File: src/rtl/rng_arbiter.sv
// rng_arbiter: one 8-bit LFSR shared round-robin among N_REQ requesters.
// Each requester gets a value in [0, req_max] by mask-and-reject sampling,
// with a deterministic fold-down fallback after MAX_TRIES rejections.
//
//   state | meaning
//   IDLE  | no owner; pick the next requester from rr_ptr with wrap
//   DRAW  | one masked sample per cycle until accept, fallback or abort
//   RESP  | one-cycle rsp_valid pulse to the owner, then back to IDLE

module rng_arbiter #(
    parameter int         N_REQ     = 4,
    parameter logic [7:0] SEED      = 8'hA5,
    parameter int         MAX_TRIES = 4
) (
    input  logic               clk,
    input  logic               rst_n,
    input  logic               reseed,
    input  logic [N_REQ-1:0]   req,
    input  logic [8*N_REQ-1:0] req_max,
    output logic [N_REQ-1:0]   gnt,
    output logic [N_REQ-1:0]   rsp_valid,
    output logic [7:0]         rsp_data,
    output logic               busy
);

    localparam int IW = (N_REQ > 1) ? $clog2(N_REQ) : 1;
    localparam int TW = $clog2(MAX_TRIES + 1);
    // An all-zero LFSR would lock up, so a zero seed is nudged to 1.
    localparam logic [7:0] SEED_EFF = (SEED == 8'h00) ? 8'h01 : SEED;

    typedef enum logic [1:0] {
        IDLE = 2'd0,
        DRAW = 2'd1,
        RESP = 2'd2
    } state_t;

    state_t          state;
    logic [7:0]      lfsr;
    logic [IW-1:0]   rr_ptr;
    logic [IW-1:0]   owner;
    logic [7:0]      max_q;
    logic [TW-1:0]   tries;

    logic            pick_found;
    logic [IW-1:0]   pick_idx;
    logic [7:0]      pick_max;

    logic [7:0]      smear1;
    logic [7:0]      smear2;
    logic [7:0]      mask;
    logic [7:0]      sample;
    logic [7:0]      folded;
    logic            last_try;

    // Round-robin search: first set req bit at or after rr_ptr, wrapping.
    always_comb begin
        int j;
        j          = 0;
        pick_found = 1'b0;
        pick_idx   = '0;
        pick_max   = 8'h00;
        for (int k = 0; k < N_REQ; k++) begin
            j = int'(rr_ptr) + k;
            if (j >= N_REQ) begin
                j = j - N_REQ;
            end
            if (!pick_found && req[j]) begin
                pick_found = 1'b1;
                pick_idx   = IW'(j);
                pick_max   = req_max[8*j +: 8];
            end
        end
    end

    // Bit-smear of the latched bound gives the tightest all-ones mask;
    // a rejected sample is at most 2*max+1, so subtracting max+1 folds it
    // back into range without a second draw.
    always_comb begin
        smear1   = max_q | (max_q >> 1);
        smear2   = smear1 | (smear1 >> 2);
        mask     = smear2 | (smear2 >> 4);
        sample   = lfsr & mask;
        folded   = sample - max_q - 8'd1;
        last_try = ((int'(tries) + 1) == MAX_TRIES);
    end

    assign busy = (state != IDLE);

    // Free-running LFSR; reseed reloads the seed and wins over the advance.
    always_ff @(posedge clk or negedge rst_n) begin
        if (!rst_n) begin
            lfsr <= SEED_EFF;
        end else if (reseed) begin
            lfsr <= SEED_EFF;
        end else begin
            lfsr <= {lfsr[6:0], lfsr[7] ^ lfsr[5] ^ lfsr[4] ^ lfsr[3]};
        end
    end

    // Arbitration and draw sequencing with registered grant/response outputs.
    always_ff @(posedge clk or negedge rst_n) begin
        if (!rst_n) begin
            state     <= IDLE;
            rr_ptr    <= '0;
            owner     <= '0;
            max_q     <= 8'h00;
            tries     <= '0;
            gnt       <= '0;
            rsp_valid <= '0;
            rsp_data  <= 8'h00;
        end else begin
            rsp_valid <= '0;
            case (state)
                IDLE: begin
                    if (pick_found) begin
                        owner           <= pick_idx;
                        max_q           <= pick_max;
                        tries           <= '0;
                        gnt             <= '0;
                        gnt[pick_idx]   <= 1'b1;
                        state           <= DRAW;
                    end
                end
                DRAW: begin
                    if (!req[owner]) begin
                        gnt   <= '0;
                        state <= IDLE;
                    end else if (sample <= max_q) begin
                        rsp_data         <= sample;
                        rsp_valid[owner] <= 1'b1;
                        state            <= RESP;
                    end else if (last_try) begin
                        rsp_data         <= folded;
                        rsp_valid[owner] <= 1'b1;
                        state            <= RESP;
                    end else begin
                        tries <= tries + 1'b1;
                    end
                end
                RESP: begin
                    gnt <= '0;
                    if (int'(owner) == N_REQ - 1) begin
                        rr_ptr <= '0;
                    end else begin
                        rr_ptr <= owner + 1'b1;
                    end
                    state <= IDLE;
                end
                default: begin
                    gnt   <= '0;
                    state <= IDLE;
                end
            endcase
        end
    end

endmodule

File: config.mk
export PLATFORM = ihp-sg13g2
export DESIGN_NAME = rng_arbiter
export DESIGN_NICKNAME = d
export VERILOG_FILES = /design/src/rtl/rng_arbiter.sv
export SDC_FILE = /design/constraint.sdc
export NUM_CORES = 1
export LEC_CHECK = 0
export CORE_MARGIN = 24
export CORE_UTILIZATION = 60
export DETAILED_ROUTE_END_ITERATION = 16
export DONT_BUFFER_PORTS = 1
export GPL_TIMING_DRIVEN = 0
export PLACE_DENSITY = 0.78
export SETUP_SLACK_MARGIN = 0.2
export SYNTH_ARGS = -nofsm -noshare
export SYNTH_HDL_FRONTEND = slang
export SYNTH_SLANG_ARGS = --single-unit
File: constraint.sdc
create_clock -name clk -period 5.3 [get_ports clk]
set_clock_uncertainty 0.1 [all_clocks]
set_input_delay 0.265 -clock clk [delete_from_list [all_inputs] [get_ports clk]]
set_output_delay 0.265 -clock clk [all_outputs]
set_load 0.05 [all_outputs]
File: ihp-sg13g2_excerpts/config.mk
# Some lines of ihp-sg13g2/config.mk
# The design's config.mk overrides what is set with ?=.
export DONT_USE_CELLS += \
sg13g2_lgcp_1 \
sg13g2_sighold \
sg13g2_slgcp_1 \
sg13g2_dfrbp_2
export IO_PLACER_V ?= Metal2
export IO_PLACER_H ?= Metal3
export MIN_ROUTING_LAYER    ?= Metal2
export MAX_ROUTING_LAYER    ?= Metal5
File: ihp-sg13g2_excerpts/tech.lef
# Some lines of ihp-sg13g2/lef/sg13g2_tech.lef
LAYER Metal2
  TYPE ROUTING ;
  DIRECTION VERTICAL ;
  PITCH 0.48 ;
  WIDTH 0.20 ;
END Metal2
LAYER Metal3
  TYPE ROUTING ;
  DIRECTION HORIZONTAL ;
  PITCH 0.42 ;
  WIDTH 0.20 ;
END Metal3
LAYER Metal4
  TYPE ROUTING ;
  DIRECTION VERTICAL ;
  PITCH 0.48 ;
  WIDTH 0.20 ;
END Metal4
LAYER Metal5
  TYPE ROUTING ;
  DIRECTION HORIZONTAL ;
  PITCH 0.42 ;
  WIDTH 0.20 ;
END Metal5
# Some lines of ihp-sg13g2/lef/sg13g2_stdcell.lef
SITE CoreSite
  CLASS CORE ;
  SIZE 0.48 BY 3.78 ;
END CoreSite
File: ihp-sg13g2_excerpts/setRC.tcl
# Some lines of ihp-sg13g2/setRC.tcl
# kohm/um and pF/um, for estimates until the routed wires are extracted.
set_layer_rc -layer Metal2 -resistance 2.53519E-03 -capacitance 1.69121E-04
set_layer_rc -layer Metal3 -resistance 1.54329E-03 -capacitance 1.82832E-04
set_layer_rc -layer Metal4 -resistance 6.31424E-04 -capacitance 1.66454E-04
set_layer_rc -layer Metal5 -resistance 6.84051E-04 -capacitance 8.57431E-05
set_wire_rc -signal -resistance 2.07259E-03 -capacitance 1.73072E-04
set_wire_rc -clock -resistance 2.48603E-03 -capacitance 1.44812E-04
File: ihp-sg13g2_excerpts/cells.lib
/* Excerpt of the cell library that the flow read, with its values unchanged. Cells: for some kinds
   of gate, the type with the most total area after synthesis of the first run. It also covers part
   of the worst setup path after layout of the first run. Some of that path's arcs have their delay
   table, in full. The other tables are samples, cut to their first index points. Other cells,
   attributes and tables are omitted. */
/* ihp-sg13g2/lib/sg13g2_stdcell_typ_1p20V_25C.lib */
library (sg13g2_stdcell_typ_1p20V_25C) {
  delay_model : table_lookup;
  capacitive_load_unit (1,pf);
  leakage_power_unit : "1pW";
  time_unit : "1ns";
  voltage_unit : "1V";
  nom_temperature : 25;
  nom_voltage : 1.2;
  operating_conditions (sg13g2_stdcell_typ_1p20V_25C) {
    process : 1;
    temperature : 25;
    voltage : 1.2;
  }
  power_lut_template (POWER_7x7ds1) {
    variable_1 : input_transition_time;
    variable_2 : total_output_net_capacitance;
  }
  lu_table_template (TIMING_DELAY_7x7ds1) {
    variable_1 : input_net_transition;
    variable_2 : total_output_net_capacitance;
  }
  power_lut_template (passive_POWER_7x1ds1) {
    variable_1 : input_transition_time;
  }
  cell (sg13g2_a21oi_2) {
    area : 14.5152;
    pin (Y) {
      direction : "output";
      function : "!((A1*A2)+B1)";
      timing () {
        related_pin : "A1";
        timing_sense : negative_unate;
        timing_type : combinational;
        cell_fall (TIMING_DELAY_7x7ds1) {
          index_1 ("0.0186, 0.0966, 0.174, 0.3294, 0.6408, 1.263, 2.5074");
          index_2 ("0.001, 0.0468, 0.078, 0.1296, 0.216, 0.36, 0.6");
          values ( \
            "0.0360945, 0.133629, 0.197825, 0.303535, 0.480483, 0.774502, 1.26474", \
            "0.0637239, 0.17566, 0.240317, 0.346135, 0.522742, 0.817585, 1.30751", \
            "0.0806653, 0.212489, 0.280869, 0.38807, 0.564745, 0.85905, 1.34941", \
            "0.103948, 0.270867, 0.350547, 0.467041, 0.647822, 0.942339, 1.43191", \
            "0.136403, 0.357858, 0.45845, 0.598073, 0.801582, 1.10925, 1.60085", \
            "0.179835, 0.48178, 0.614215, 0.795996, 1.04603, 1.40259, 1.93011", \
            "0.237309, 0.647697, 0.831107, 1.07427, 1.40553, 1.85557, 2.48591" \
          );
        }
      }
    }
    pin (A1) {
      direction : "input";
      capacitance : 0.00581304;
    }
    pin (A2) {
      direction : "input";
      capacitance : 0.00608028;
    }
    pin (B1) {
      direction : "input";
      capacitance : 0.00564011;
    }
  }
  cell (sg13g2_a221oi_1) {
    area : 14.5152;
    cell_leakage_power : 157.856;
    pin (Y) {
      direction : "output";
      function : "!((A1*A2)+(B1*B2)+C1)";
      internal_power () {
        related_pin : "C1";
        rise_power (POWER_7x7ds1) {
          index_1 ("0.0186, 0.0966, 0.174");
          index_2 ("0.001, 0.0234, 0.039");
          values ( \
            "0.00379407, 0.00411218, 0.00411324", \
            "0.0036482, 0.00386888, 0.00390409", \
            "0.00378523, 0.00387392, 0.00384351" \
          );
        }
      }
    }
    pin (A1) {
      direction : "input";
      capacitance : 0.00296655;
    }
    pin (A2) {
      direction : "input";
      capacitance : 0.00300247;
    }
    pin (B1) {
      direction : "input";
      capacitance : 0.00292453;
    }
    pin (B2) {
      direction : "input";
      capacitance : 0.00302059;
    }
    pin (C1) {
      direction : "input";
      capacitance : 0.0028559;
    }
  }
  cell (sg13g2_buf_8) {
    area : 23.5872;
    pin (X) {
      direction : "output";
      function : "A";
      timing () {
        related_pin : "A";
        timing_sense : positive_unate;
        timing_type : combinational;
        cell_rise (TIMING_DELAY_7x7ds1) {
          index_1 ("0.0186, 0.0966, 0.174, 0.3294, 0.6408, 1.263, 2.5074");
          index_2 ("0.001, 0.1872, 0.312, 0.5184, 0.864, 1.44, 2.4");
          values ( \
            "0.0558704, 0.128711, 0.172578, 0.244419, 0.365035, 0.565099, 0.898737", \
            "0.0936785, 0.167695, 0.211413, 0.283443, 0.403843, 0.604508, 0.938082", \
            "0.118276, 0.194256, 0.23788, 0.309986, 0.430223, 0.630608, 0.964049", \
            "0.153844, 0.234287, 0.277558, 0.348997, 0.468887, 0.668695, 1.00243", \
            "0.202884, 0.292883, 0.335451, 0.406911, 0.526009, 0.725633, 1.05896", \
            "0.269509, 0.377137, 0.419155, 0.489546, 0.608051, 0.806617, 1.13888", \
            "0.359444, 0.487487, 0.536873, 0.606497, 0.725066, 0.923544, 1.25452" \
          );
        }
      }
    }
    pin (A) {
      direction : "input";
      capacitance : 0.00856578;
    }
  }
  cell (sg13g2_dfrbpq_1) {
    area : 48.9888;
    cell_leakage_power : 510.516;
    pin (Q) {
      direction : "output";
      function : "IQ";
    }
    pin (CLK) {
      direction : "input";
      capacitance : 0.00276968;
      internal_power () {
        rise_power (passive_POWER_7x1ds1) {
          index_1 ("0.0186, 0.0966");
          values ( \
            "0.0110468, 0.0106605" \
          );
        }
      }
    }
    pin (D) {
      direction : "input";
      capacitance : 0.00141962;
    }
    pin (RESET_B) {
      direction : "input";
      capacitance : 0.00508666;
    }
    ff (IQ,IQN) {
      clear : "RESET_B'";
      clocked_on : "CLK";
      next_state : "D";
    }
  }
  cell (sg13g2_nand2b_1) {
    area : 9.072;
    cell_leakage_power : 128.618;
    pin (Y) {
      direction : "output";
      function : "!(!A_N*B)";
    }
    pin (A_N) {
      direction : "input";
      capacitance : 0.00224218;
    }
    pin (B) {
      direction : "input";
      capacitance : 0.00302537;
    }
  }
  cell (sg13g2_nor3_1) {
    area : 9.072;
    pin (Y) {
      direction : "output";
      function : "!(A+B+C)";
      timing () {
        related_pin : "A";
        timing_sense : negative_unate;
        timing_type : combinational;
        cell_rise (TIMING_DELAY_7x7ds1) {
          index_1 ("0.0186, 0.0966, 0.174, 0.3294, 0.6408, 1.263, 2.5074");
          index_2 ("0.001, 0.0234, 0.039, 0.0648, 0.108, 0.18, 0.3");
          values ( \
            "0.0767666, 0.275602, 0.412142, 0.637529, 1.01487, 1.64369, 2.69153", \
            "0.10234, 0.302984, 0.439952, 0.666129, 1.04405, 1.67329, 2.72087", \
            "0.117871, 0.324683, 0.461865, 0.68812, 1.06613, 1.6956, 2.74491", \
            "0.138629, 0.36402, 0.503558, 0.730314, 1.10864, 1.73853, 2.78774", \
            "0.162883, 0.429912, 0.579687, 0.813857, 1.19485, 1.82446, 2.87327", \
            "0.189889, 0.530382, 0.701577, 0.958264, 1.3575, 1.99605, 3.04455", \
            "0.23146, 0.67351, 0.885641, 1.18532, 1.63072, 2.31122, 3.38852" \
          );
        }
      }
    }
    pin (A) {
      direction : "input";
      capacitance : 0.00301098;
    }
    pin (B) {
      direction : "input";
      capacitance : 0.00302226;
    }
    pin (C) {
      direction : "input";
      capacitance : 0.00289876;
    }
  }
  cell (sg13g2_o21ai_1) {
    area : 9.072;
    cell_leakage_power : 126.64;
    pin (Y) {
      direction : "output";
      function : "!((A1+A2)*B1)";
    }
    pin (A1) {
      direction : "input";
      capacitance : 0.00337155;
    }
    pin (A2) {
      direction : "input";
      capacitance : 0.0033406;
    }
    pin (B1) {
      direction : "input";
      capacitance : 0.00320963;
    }
  }
}
# Yosys cells after proc, flatten, opt, wreduce, memory -nomap -nowiden
# Cells that the tools add are included.
# classes
add_sub_neg,12
order_cmp,13
n_eq_ne,10
shifts,4
n_mux,55
bitwise_logic,7
n_reduce_logical,17
# ops
operator,count
$lt 32x4->1 const B,4
$mux 32,4
$shiftx 32x32->8,4
$mux 8,7
$mux 4,6
$mux 2,9
$mux 1,15
$mux 3,4
$sub 3x3->4 const B,3
$bmux 1 s2,5
$ne 2x2->1 const B,5
$ge 3x3->1 const B,3
$and 8x8->8,1
$le 8x8->1,1
$or 8x4->8,1
$or 8x6->8,1
$or 8x7->8,1
$pmux 4 s2,1
$sub 8x1->8 const B,1
$sub 8x8->8,1
$add 2x2->3 const B,2
$lt 2x3->1 const B,2
$pmux 3 s2,1
$reduce_and 2->1,3
other kinds (20),33
# word_totals
regBits,41
input_bits,39

# Longest topological paths before layout
# Gate-level depths: netlist of the first run.
# logic_depth
depth_word,21
ltp_mapped,12
ltp_nobuf,9

# Worst setup path before layout of the first run
# No wires, ideal clock.
# synth_path
kind,flip-flop to flip-flop
start,register max_q[6]
end,register rsp_data[0]
setup_time_ns,0.123
t_arrival_ns,1.456
required_ns,5.077
path_slack_ns,3.621
stages_incl_launch_ff,11
n_path_buf,2
period_less_slack_ns,1.679
path_cell_list,dfrbpq_1 -> buf_8 -> nor3_2 -> a21oi_1 -> or4_1 -> a221oi_1 -> a21o_1 -> a21oi_2 -> a21oi_2 -> buf_8 -> mux2_1
# synth_between
elab_chain_cells,8
elab_cells_between_ends,11
# synth_lines
element,line_no,source
"start, declared",41,logic [7:0] max_q;
"start signal, assigned",117,max_q <= pick_max;
$or 8x7->8,79,smear1 = max_q | (max_q >> 1);
$or 8x6->8,80,smear2 = smear1 | (smear1 >> 2);
$or 8x4->8,81,mask = smear2 | (smear2 >> 4);
$and 8x8->8,82,sample = lfsr & mask;
$sub 8x8->8,83,folded = sample - max_q - 8'd1;
$sub 8x1->8,83,
$mux 8,132,end else if (last_try) begin
$mux 8,128,end else if (sample <= max_q) begin
"end signal, assigned",129,rsp_data <= sample;
"end signal, assigned",133,rsp_data <= folded;
"end, declared",22,"output logic [7:0] rsp_data,"
# Several ways; a longest one is shown, not always the timed one. The select of a mux whose other input is x is not followed.
# A chain may end at the register's enable or synchronous reset.

# Worst setup path after layout of the first run
# layout_path
start,register max_q[4]
end,register rsp_data[6]
# Same word-level chain as after synthesis.

# Cells and area after synthesis of the first run, for the excerpt's cell types
# synth_cell_usage
cell_type,count,total_area_um2
dfrbpq_1,41,2008.5
a221oi_1,20,290.3
o21ai_1,29,263.1
nand2b_1,27,244.9
nor3_1,14,127.0
buf_8,2,47.2
a21oi_2,2,29.0
types not in the excerpt (26),221,2129.1
total,356,5139.2

# Worst setup path after layout of the first run, arc by arc
# Loads are pin plus wire capacitance. Wire resistance can move a delay away from a plain table lookup.
# layout_launch
kind,flip-flop to flip-flop
launch_clk_at_ns,0.2302
# layout_path_arcs
cell_type,arc,edge_in_out,input_wire_delay_ns,input_slew_ns,load_pF,arc_delay_ns
dfrbpq_1,CLK to Q,rise to fall,0.0000,0.0449,0.0041,0.1744
buf_4,A to X,fall to fall,0.0000,0.0226,0.0187,0.0765
buf_1,A to X,fall to fall,0.0001,0.0285,0.0474,0.1650
nor3_1,A to Y,fall to rise,0.0007,0.1509,0.0164,0.2540
a221oi_1,B2 to Y,rise to fall,0.0002,0.2372,0.0045,0.1317
or4_1,D to X,fall to fall,0.0000,0.1021,0.0107,0.2058
a221oi_1,B1 to Y,fall to rise,0.0001,0.0652,0.0081,0.1755
nand2b_1,A_N to Y,rise to rise,0.0001,0.1666,0.0154,0.1473
a21oi_2,A1 to Y,rise to fall,0.0001,0.0807,0.0369,0.1432
a21oi_2,A1 to Y,fall to rise,0.0005,0.1272,0.0271,0.1572
buf_8,A to X,rise to rise,0.0005,0.1356,0.0152,0.1118
buf_1,A to X,rise to rise,0.0000,0.0267,0.0500,0.1926
nand4_1,B to Y,rise to fall,0.0007,0.2079,0.0072,0.1771
o21ai_1,B1 to Y,fall to rise,0.0001,0.1307,0.0016,0.0583
# layout_path_end
t_arrival_ns,2.4040
required_ns,5.2990
path_slack_ns,2.8950

==> results of run 1 <==
[final timing paths]
kind	endpoint	slack (ns)
worst max register to register	rsp_data[6]	2.89
worst min-delay path	lfsr[6]	0.03
worst max-delay path	rsp_data[6]	2.89
max in group asynchronous	owner[0]	5.02
worst min register to register	tries[2]	0.18
min in group clk	max_q[6]	0.18
[power breakdown]
group / internal, uW / total, uW / switching [uW]
clock network: 66.2 / 135 / 68.3
logic: 294 / 671 / 377
registers: 567 / 684 / 118
total: 927 / 1490 / 563
[layout make-up]
cell class | count | area (sq um) | share of cell area
buffer | 27 | 252 | 0.0459
clock buffer | 9 | 131 | 0.0238
clock inverter | 7 | 38.1 | 0.00693
inverter | 23 | 125 | 0.0228
multi-input combinational | 265 | 2750 | 0.501
sequential | 41 | 2010 | 0.365
timing repair buffer | 25 | 191 | 0.0346
[cells by family after synthesis]
family | count (synthesis)
AO/OA/AOI/OAI | 112
multiplexers | 9
AND/OR/NAND/NOR | 138
buffers and inverters | 50
XOR/XNOR | 6
flip-flops | 41
[layer usage]
metal,track usage,up-vias,share of wire
Metal2,0.194,1215,0.52
Metal3,0.121,119,0.44
Metal4,0.00117,0,0.045
Metal5,0,-,0
Metal1,-,1400,-
[cell usage in the layout, fill, tap and decap left out, types with 4 or more instances in the layout]
cell type / Yosys / layout
buf_1: 21 / 45
dfrbpq_1: 41 / 41
inv_1: 23 / 30
o21ai_1: 29 / 29
nand2b_1: 27 / 27
nor2_1: 26 / 26
a22oi_1: 26 / 26
nand2_1: 21 / 21
a221oi_1: 20 / 20
a21o_1: 18 / 18
a21oi_1: 17 / 17
nor3_1: 14 / 14
buf_4: 3 / 12
mux2_1: 8 / 8
nor2b_1: 8 / 8
nand3_1: 8 / 8
and2_1: 7 / 7
nor4_1: 6 / 6
nand3b_1: 5 / 5
nand4_1: 5 / 5
xnor2_1: 4 / 4
or2_1: 4 / 4
[flip-flops by register name, indices dropped and copies added, names as in the netlist]
register / count
rsp_data: 8
gnt: 4
owner: 2
tries: 3
max_q: 8
rr_ptr: 2
state: 2
rsp_valid: 4
lfsr: 8
[per-stage QoR]
step                      hold WS [ns]  utilization  setup slack, ns  cell area [sq um]
after floorplan                  0.149            -             3.62               5140
after global placement           0.162        0.642             3.30               5140
after detailed placement         0.167        0.663             2.92               5310
after CTS                       0.0429        0.686             2.89               5500
after global routing            0.0263        0.686             2.70               5500
final                           0.0337        0.686             2.89               5500
==> flow_summary.yaml, run 1 <==
cts:
  cts_tree: "built"
  cts.sinks: 41
  clk_latency_ns: 0.23
  path_clk_slew_ns: 0.04
  cts_setup_buffers: 0
  clockBufferDepth: 2
  cts_root_buffer: "buf_4"
  cts_buffers: 9
  cts_resized: 0
  hold_buffers: 1
  htreeDepth: 3
placement:
  placed_cells: 380
  dp_hpwl_microns: 8530
  portBuffers: 0
  place_congestion: 0.509
setup_path:
  r2r_cells: 13
  cp_slowest_stage_delay_ns: 0.25
  critPathLaunch: "max_q[4]"
  critical_path_depth: 13
  cp_max_fo: 8
  worst_setup_path_end_kind: "flip-flop"
  crit_chain: "buf_4 > buf_1 > nor3_1 > a221oi_1 > or4_1 > a221oi_1 > nand2b_1 > a21oi_2 > a21oi_2 > buf_8 > buf_1 > nand4_1 > o21ai_1"
  cp.arrival_ns: 2.40
  crit_family: "simple AND/OR/NAND/NOR gates"
  crit_type: "reg2reg"
  required_ns: 5.30
  slowest_stage: "nor3_1"
  startpoint_type: "flip-flop"
  regToRegStartpoint: "max_q[4]"
  worst-path-buf-inv: 4
floorplanning:
  dieHeight_microns: 141
  tap_cells: 0
  io_pins: 56
  initial_utilization: 0.642
  rows: 23
  die_x_microns: 141
  coreArea_sq_um: 8010
  die-area_sq_um: 19800
detailed_routing:
  dr.pass1.iters: 4
  viasPerCell: 6.89
  wl_metal4_microns: 479
  drtIter0Drc: 274
  vias: 2734
  final_antenna_net_count: 0
  routed_wl_microns: 10700
  drc_errors: 0
  metal3_length_microns: 4690
  avgRoutedWirePerCell_microns: 27.0
  metal2Wirelength_microns: 5560
yosys:
  synth_area_leader_cell: "dfrbpq_1"
  synth_compound_area_frac: 0.243
  yosys.area_share.simple: 0.240
  synth_mux_area_frac: 0.0357
  syn-instance-count: 356
  synth_nets: 395
  synth_comb_area_leader: "compound AO/OA/AOI/OAI gates"
  synth.distinct_cells: 33
  synth-xor-area-share: 0.0169
  yosysSeqAreaShare: 0.391
  ys_top_cells_by_area: "dfrbpq_1 (39%), a221oi_1 (5.6%), a22oi_1 (5.5%), o21ai_1 (5.1%), nand2b_1 (4.8%)"
  yosysMostFrequentCell: "dfrbpq_1"
  synth_area_sq_um: 5140
  yosys.area.top_type_share: 0.391
  ys_ff_latch: 41
  ys_warn_count: 1
  synth-main-ff-cell: "dfrbpq_1"
  syn_area_per_cell_sq_um: 14.4
  synth_common_cells: "dfrbpq_1 (41), o21ai_1 (29), nand2b_1 (27)"
cells_and_area:
  antenna_cells: 0
  syn_to_final_growth_pct: 6.99
  final_nets: 431
  drive_gt1_frac: 0.0479
  fin_cells: 397
  fill_cells: 391
grt:
  grt_pass1_vias: 2707
  grt_overflow: 0
  track_usage: 0.0769
  grt_first_pass_wirelength_microns: 17300
  grt_max_degree: 42
  antenna_found_initial: 0
timing:
  slew_viol_final: 0
  tightest_slew_ns: 0.323
  min_period_ns: 2.41
  finalSetupViolCount: 0
  finalSetupTns_ns: 0
  drv_fanout: 0
  slew_headroom: 0.871
  period_share: 0.454
  rsz0062_at_grt: "no"
  fmax_mhz: 416
  hold_viol: 0
pwr:
  vdd_drop_max_mv: 3.19
  p_total_uw: 1490
  powerDensity_nw_per_um2: 271
  cellLeakagePower_uw: 0.186
hold_path:
  hold_class: "in2async"
run_status:
  status: "complete, no violations"
flow_run:
  max_cap_viol_count: 0
(Power assumes the default switching activity.)
==> inputs of run 2 (changes only) <==
ABC_AREA = 1   (was not set)
clock period = 2.4 ns   (was 5.3 ns; I/O delays follow)
==> run 2 against run 1 <==
  * The run now ends with setup timing unresolved
  * Combinational power grew to 2.7 times the previous value
  * Die area shrank 0.49%
  * Sequential share of layout area is 3.3 points lower
  * Via count rose by 12%
  * Register-to-register slack got worse by 3.2 ns
==> flow_summary.yaml, run 2 <==
cts:
  cts_root_buffer: "buf_4"
  path_clk_slew_ns: 0.05
  clockBufferDepth: 2
  cts_buffers: 9
  cts.sinks: 41
  htreeDepth: 3
  clk_latency_ns: 0.23
  cts_tree: "built"
setup_path:
  required_ns: 2.42
  slowest_stage: "dfrbpq_2"
  cp_slowest_stage_delay_ns: 0.19
  cp_max_fo: 2
  crit_type: "reg2reg"
  cp.arrival_ns: 2.70
  startpoint_type: "flip-flop"
  worst_setup_path_end_kind: "flip-flop"
  critPathMostFrequentCell: "buf_2"
placement:
  dp_hpwl_microns: 7920
  place_area_sq_um: 5210
  place_congestion: 0.533
  portBuffers: 0
cells_and_area:
  antenna_cells: 0
  final_nets: 521
  multiInputGateArea_sq_um: 2710
  reg_top3: "lfsr: 8 flops, max_q: 8 flops, rsp_data: 8 flops"
  final_cell_mix: "nand2_1 (85), buf_1 (63), inv_1 (56), dfrbpq_1 (37), o21ai_1 (34)"
  drive_gt1_frac: 0.168
  stdcell_area_sq_um: 6070
  register_area_sq_um: 2020
  fill_cells: 369
  layout_commonest_cell: "nand2_1"
  syn_to_final_growth_pct: 18.9
pwr:
  p_sw_frac: 0.404
  cellLeakagePower_uw: 0.160
  vdd_drop_max_mv: 7.65
  powerDensity_nw_per_um2: 602
  power_frac_seq: 0.421
  p_int_uw: 2170
  p_clk_frac: 0.084
  switchingPower_uw: 1480
  combinationalPowerShare: 0.496
yosys:
  synth_nets: 436
  ys_top_cells_by_area: "dfrbpq_1 (39%), nand2_1 (14%), o21ai_1 (6.0%), inv_1 (5.4%), nor2_1 (3.8%)"
  synth-main-ff-cell: "dfrbpq_1"
  synth_common_cells: "nand2_1 (95), inv_1 (51), dfrbpq_1 (41)"
  ys_warn_count: 1
  yosysSeqAreaShare: 0.394
  synth_area_sq_um: 5100
  synth.distinct_cells: 31
  syn-instance-count: 397
  yosysMostFrequentCell: "nand2_1"
  synth_area_leader_cell: "dfrbpq_1"
  syn_area_per_cell_sq_um: 12.9
  yosys.area.top_type_share: 0.394
  ys_ff_latch: 41
floorplanning:
  coreArea_sq_um: 8010
  tap_cells: 0
  dieHeight_microns: 140
  die-area_sq_um: 19700
  rows: 23
  io_pins: 56
  initial_utilization: 0.637
  die_x_microns: 140
grt:
  antenna_found_initial: 0
  grt_first_pass_wirelength_microns: 17700
  grt_max_degree: 42
  grt_overflow: 0
  grt_pass1_vias: 2883
  track_usage: 0.0793
detailed_routing:
  avgRoutedWirePerCell_microns: 24.9
  final_antenna_net_count: 0
  routed_wl_microns: 12100
  drtIter0Drc: 263
  dr.pass1.iters: 4
  drc_errors: 0
  viasPerCell: 6.31
  metal3_length_microns: 5370
  wl_metal4_microns: 1090
  metal2Wirelength_microns: 5640
  vias: 3074
hold_path:
  hold_class: "in2reg"
run_status:
  violations: "setup timing"
  status: "finished, violations left"
timing:
  hold_viol: 0
  min_period_ns: 2.68
  finalSetupTns_ns: -0.282
  slew_viol_final: 0
  slew_headroom: 0.897
  rsz0062_at_grt: "yes"
  finalSetupViolCount: 1
  layout_setup_ws_ns: -0.282
  period_share: 1.12
  fmax_mhz: 373
  tightest_slew_ns: 0.259
  drv_fanout: 0
flow_run:
  max_cap_viol_count: 0
[run 2: cell count changes in the layout (fill, tap and decap cells not counted), sizes merged, moves of 6 or more]
cell and delta:
nor4 -6, nand2b -19, a22oi -8, a221oi -14, a21o -17, inv +31
nand2 +90, buf +35, nand3 +9
[run 2: final timing paths]
check / slack [ns] / depth (start not counted) / start / to
setup / recovery: -0.28 / 31 / max_q[6] / rsp_data[2]
hold / removal: 0.03 / 4 / req_max[12] / max_q[4]
setup reg to reg: -0.28 / 31 / max_q[6] / rsp_data[2]
hold reg to reg: 0.15 / 1 / lfsr[1] / lfsr[2]
max in group asynchronous: 1.18 / 4 / rst_n / max_q[0]
min in group asynchronous: 0.47 / 2 / rst_n / rsp_data[2]
[run 2: cell families (layout without fill, tap and decap cells)]
group	Yosys count	after routing	share of synthesized area
AO/OA/AOI/OAI	81	81	0.158
XOR/XNOR	10	10	0.0285
buffers and inverters	68	158	0.0918
flip-flops	41	41	0.394
multiplexers	4	4	0.0142
AND/OR/NAND/NOR	193	193	0.313
[run 2: critical path, delay by kind of cell (launching register included)]
family,cells,cell delay (ns)
buffers and inverters,24,1.71
and+or+nand+nor,6,0.41
DFF,1,0.19
AOI/OAI and AO/OA,1,0.16
[run 2: what timing repair did]
action                     4_1_cts  5_1_grt
pin swaps                        6        7
hold buffers                     2        0
hold endpoints to repair        49        0
gates resized for setup         25       31
setup endpoints to repair       12       15
setup buffers                   37       13
[run 2: area by class of cell]
type / instances / share of cell area
inverters: 54 / 0.0529
plain buffers: 14 / 0.0260
clock buffers: 9 / 0.0215
multi-input cells: 288 / 0.446
clock inverters: 7 / 0.00628
repair buffers: 74 / 0.115
flip-flops and latches: 41 / 0.332
[run 2: power groups by stage]
stage	combinational, uW	clock (uW)	sequential [uW]
after floorplan	1140	0	1500
after detailed placement	1450	0	1540
after global routing	1990	339	1560
final	1810	306	1540
after CTS	1600	306	1540
after global placement	1360	0	1530
[run 2: per-layer routing]
layer   global-route usage  share of wire  vias to the layer above
Metal3               0.129           0.44                      179
Metal1                   -              -                     1501
Metal2               0.188           0.46                     1386
Metal4             0.00754          0.090                        8
Metal5                   0         0.0026                        -
[run 2: stage by stage]
step                hold WS (ns)  std cells  total power (uW)  setup slack [ns]   util
finish                    0.0333        487              3650            -0.282  0.757
global route              0.0336        487              3890            -0.427  0.757
CTS                       0.0184        467              3440            0.0815  0.723
detailed placement        0.0786        412              2990            -0.282  0.650
global placement          0.0764        397              2900             0.359  0.637
floorplan                 0.0729        397              2640             0.607      -
==> inputs of run 3 (changes only) <==
REMOVE_ABC_BUFFERS = 1   (was not set)
==> run 3 against run 2 <==
  * The flow now finishes without violations
  * Die area stayed put
  * Routed wire length is 16% lower
  * Non-clock buffer count is 44 lower
  * Clock-buffer cell count stayed put
  * Setup slack better by 0.63 ns
  * Sequential power hardly changed
  * Cell count is 9.0% lower
  * Sequential cell count stayed put
  * Global-route usage is 0.89 points lower
  * Register-to-register slack better by 0.63 ns
  * Critical path type unchanged
==> flow_summary.yaml, run 3 (synthesis results as in run 2) <==
detailed_routing:
  routed_wl_microns: 10200
  drc_errors: 0
  avgRoutedWirePerCell_microns: 23.1
  dr.pass1.iters: 4
  final_antenna_net_count: 0
  vias: 2714
  viasPerCell: 6.13
  drtIter0Drc: 198
timing:
  rsz0062_at_grt: "no"
  drv_fanout: 0
  slew_viol_final: 0
  whs_ns: 0.0188
  period_share: 0.853
  fmax_mhz: 488
  finalSetupViolCount: 0
  hold_viol: 0
  min_period_ns: 2.05
  tightest_slew_ns: 0.256
  slew_headroom: 0.898
floorplanning:
  tap_cells: 0
  rows: 23
  die-area_sq_um: 19700
  io_pins: 56
  die_x_microns: 140
  initial_utilization: 0.637
  dieHeight_microns: 140
  coreArea_sq_um: 8010
cells_and_area:
  final_nets: 477
  fin_util: 0.688
  fin_cells: 443
  antenna_cells: 0
  syn_to_final_growth_pct: 7.97
  drive_gt1_frac: 0.108
  layout_commonest_cell: "nand2_1"
  reg_top3: "lfsr: 8 flops, max_q: 8 flops, rsp_data: 8 flops"
  stdcell_area_sq_um: 5510
  fill_cells: 411
  final_cell_mix: "nand2_1 (93), inv_1 (58), dfrbpq_1 (40), o21ai_1 (34), buf_1 (34)"
placement:
  portBuffers: 0
  place_area_sq_um: 5110
  placed_cells: 406
  place_congestion: 0.527
  dp_hpwl_microns: 7750
grt:
  track_usage: 0.0704
  grt_max_degree: 42
  grt_first_pass_wirelength_microns: 15800
  grt_overflow: 0
  antenna_found_initial: 0
  grt_pass1_vias: 2659
cts:
  cts_root_buffer: "buf_4"
  htreeDepth: 3
  clockBufferDepth: 2
  clk_latency_ns: 0.23
  path_clk_slew_ns: 0.04
  cts.sinks: 41
  cts_tree: "built"
  cts_buffers: 9
pwr:
  p_clk_frac: 0.092
  combinationalPowerShare: 0.449
  powerDensity_nw_per_um2: 603
  p_sw_frac: 0.403
  vdd_drop_max_mv: 9.69
  p_int_uw: 1980
  p_total_uw: 3320
  cellLeakagePower_uw: 0.184
  switchingPower_uw: 1340
  power_frac_seq: 0.459
setup_path:
  cp_max_fo: 8
  required_ns: 2.41
  worst_setup_path_end_kind: "flip-flop"
  crit_type: "reg2reg"
  cp.arrival_ns: 2.06
  startpoint_type: "flip-flop"
flow_run:
  max_cap_viol_count: 0
hold_path:
  hold_class: "in2reg"
run_status:
  status: "complete, no violations"
==> run 3: changes by cell type in the layout (fill, tap and decap cells not counted), moves of 4 or more <==
cell | previous run | this run
buf_4 | 10 | 14
buf_2 | 16 | 3
nand2_2 | 27 | 19
buf_1 | 63 | 34
nand2_1 | 85 | 93
==> run 3: routing by layer <==
layer	routed length, microns	up-vias	GRT usage
Metal1	-	1418	-
Metal4	550	2	0.00236
Metal5	36	-	0
Metal2	5080	1193	0.169
Metal3	4560	101	0.116
==> run 3: power groups by stage <==
| stage | sequential, uW | clock (uW) | combinational (uW) |
|---|---|---|---|
| 5_1_grt | 1550 | 344 | 1680 |
| 6_report | 1520 | 305 | 1490 |
| 3_5_place_dp | 1540 | 0 | 1370 |
| 3_3_place_gp | 1570 | 0 | 1230 |
| 2_1_floorplan | 1530 | 0 | 1020 |
| 4_1_cts | 1530 | 317 | 1410 |
==> run 3: path summary, 6_finish.rpt <==
kind	start	endpoint	slack [ns]	cells past startpoint
hold reg to reg	lfsr[1]	lfsr[2]	0.17	1
max in group asynchronous	rst_n	state[1]	1.07	5
min in group asynchronous	rst_n	rsp_data[3]	0.46	2
setup / recovery	max_q[7]	rsp_data[1]	0.35	22
hold / removal	req_max[12]	max_q[4]	0.02	4
setup reg to reg	max_q[7]	rsp_data[1]	0.35	22
==> run 3: final cells by class <==
class                      count  area, sq um  area share
clock buffer                   9          131      0.0237
clock inverter                 7         38.1     0.00692
inverter                      54          310      0.0563
multi-input combinational    288         2640       0.479
sequential                    41         2010       0.365
timing repair buffer          44          379      0.0688
==> run 3: repair_timing <==
action | in CTS | in global routing
resized for setup | 4 | 11
pin swaps | 3 | 6
hold buffers | 2 | 0
endpoints found under the hold margin | 49 | 0
setup buffers | 3 | 9
endpoints found under the setup margin | 10 | 31
==> run 3: worst max-delay path: stages, from the launching register on <==
cell,delay [ns]
dfrbpq_2,0.21
nor2_2,0.09
nand3_1,0.12
nor3_2,0.12
nor3_1,0.07
nor2b_2,0.08
nand2_1,0.07
nand2_2,0.06
nand3_1,0.09
nand2_2,0.06
nand3_1,0.09
nand2_2,0.06
nand2_2,0.05
nand2_2,0.04
buf_4,0.11
nand2_2,0.05
buf_4,0.10
nor2_2,0.05
nor2b_2,0.07
inv_8,0.03
buf_4,0.11
nand2_1,0.05
nand2_1,0.04
==> run 3: per-stage QoR <==
stage                     setup WS, ns  setup TNS [ns]
after detailed placement        0.0498               0
final                            0.353               0
after floorplan                 0.0930               0
after global placement          -0.493           -6.76
after global routing             0.189               0
after CTS                        0.206               0
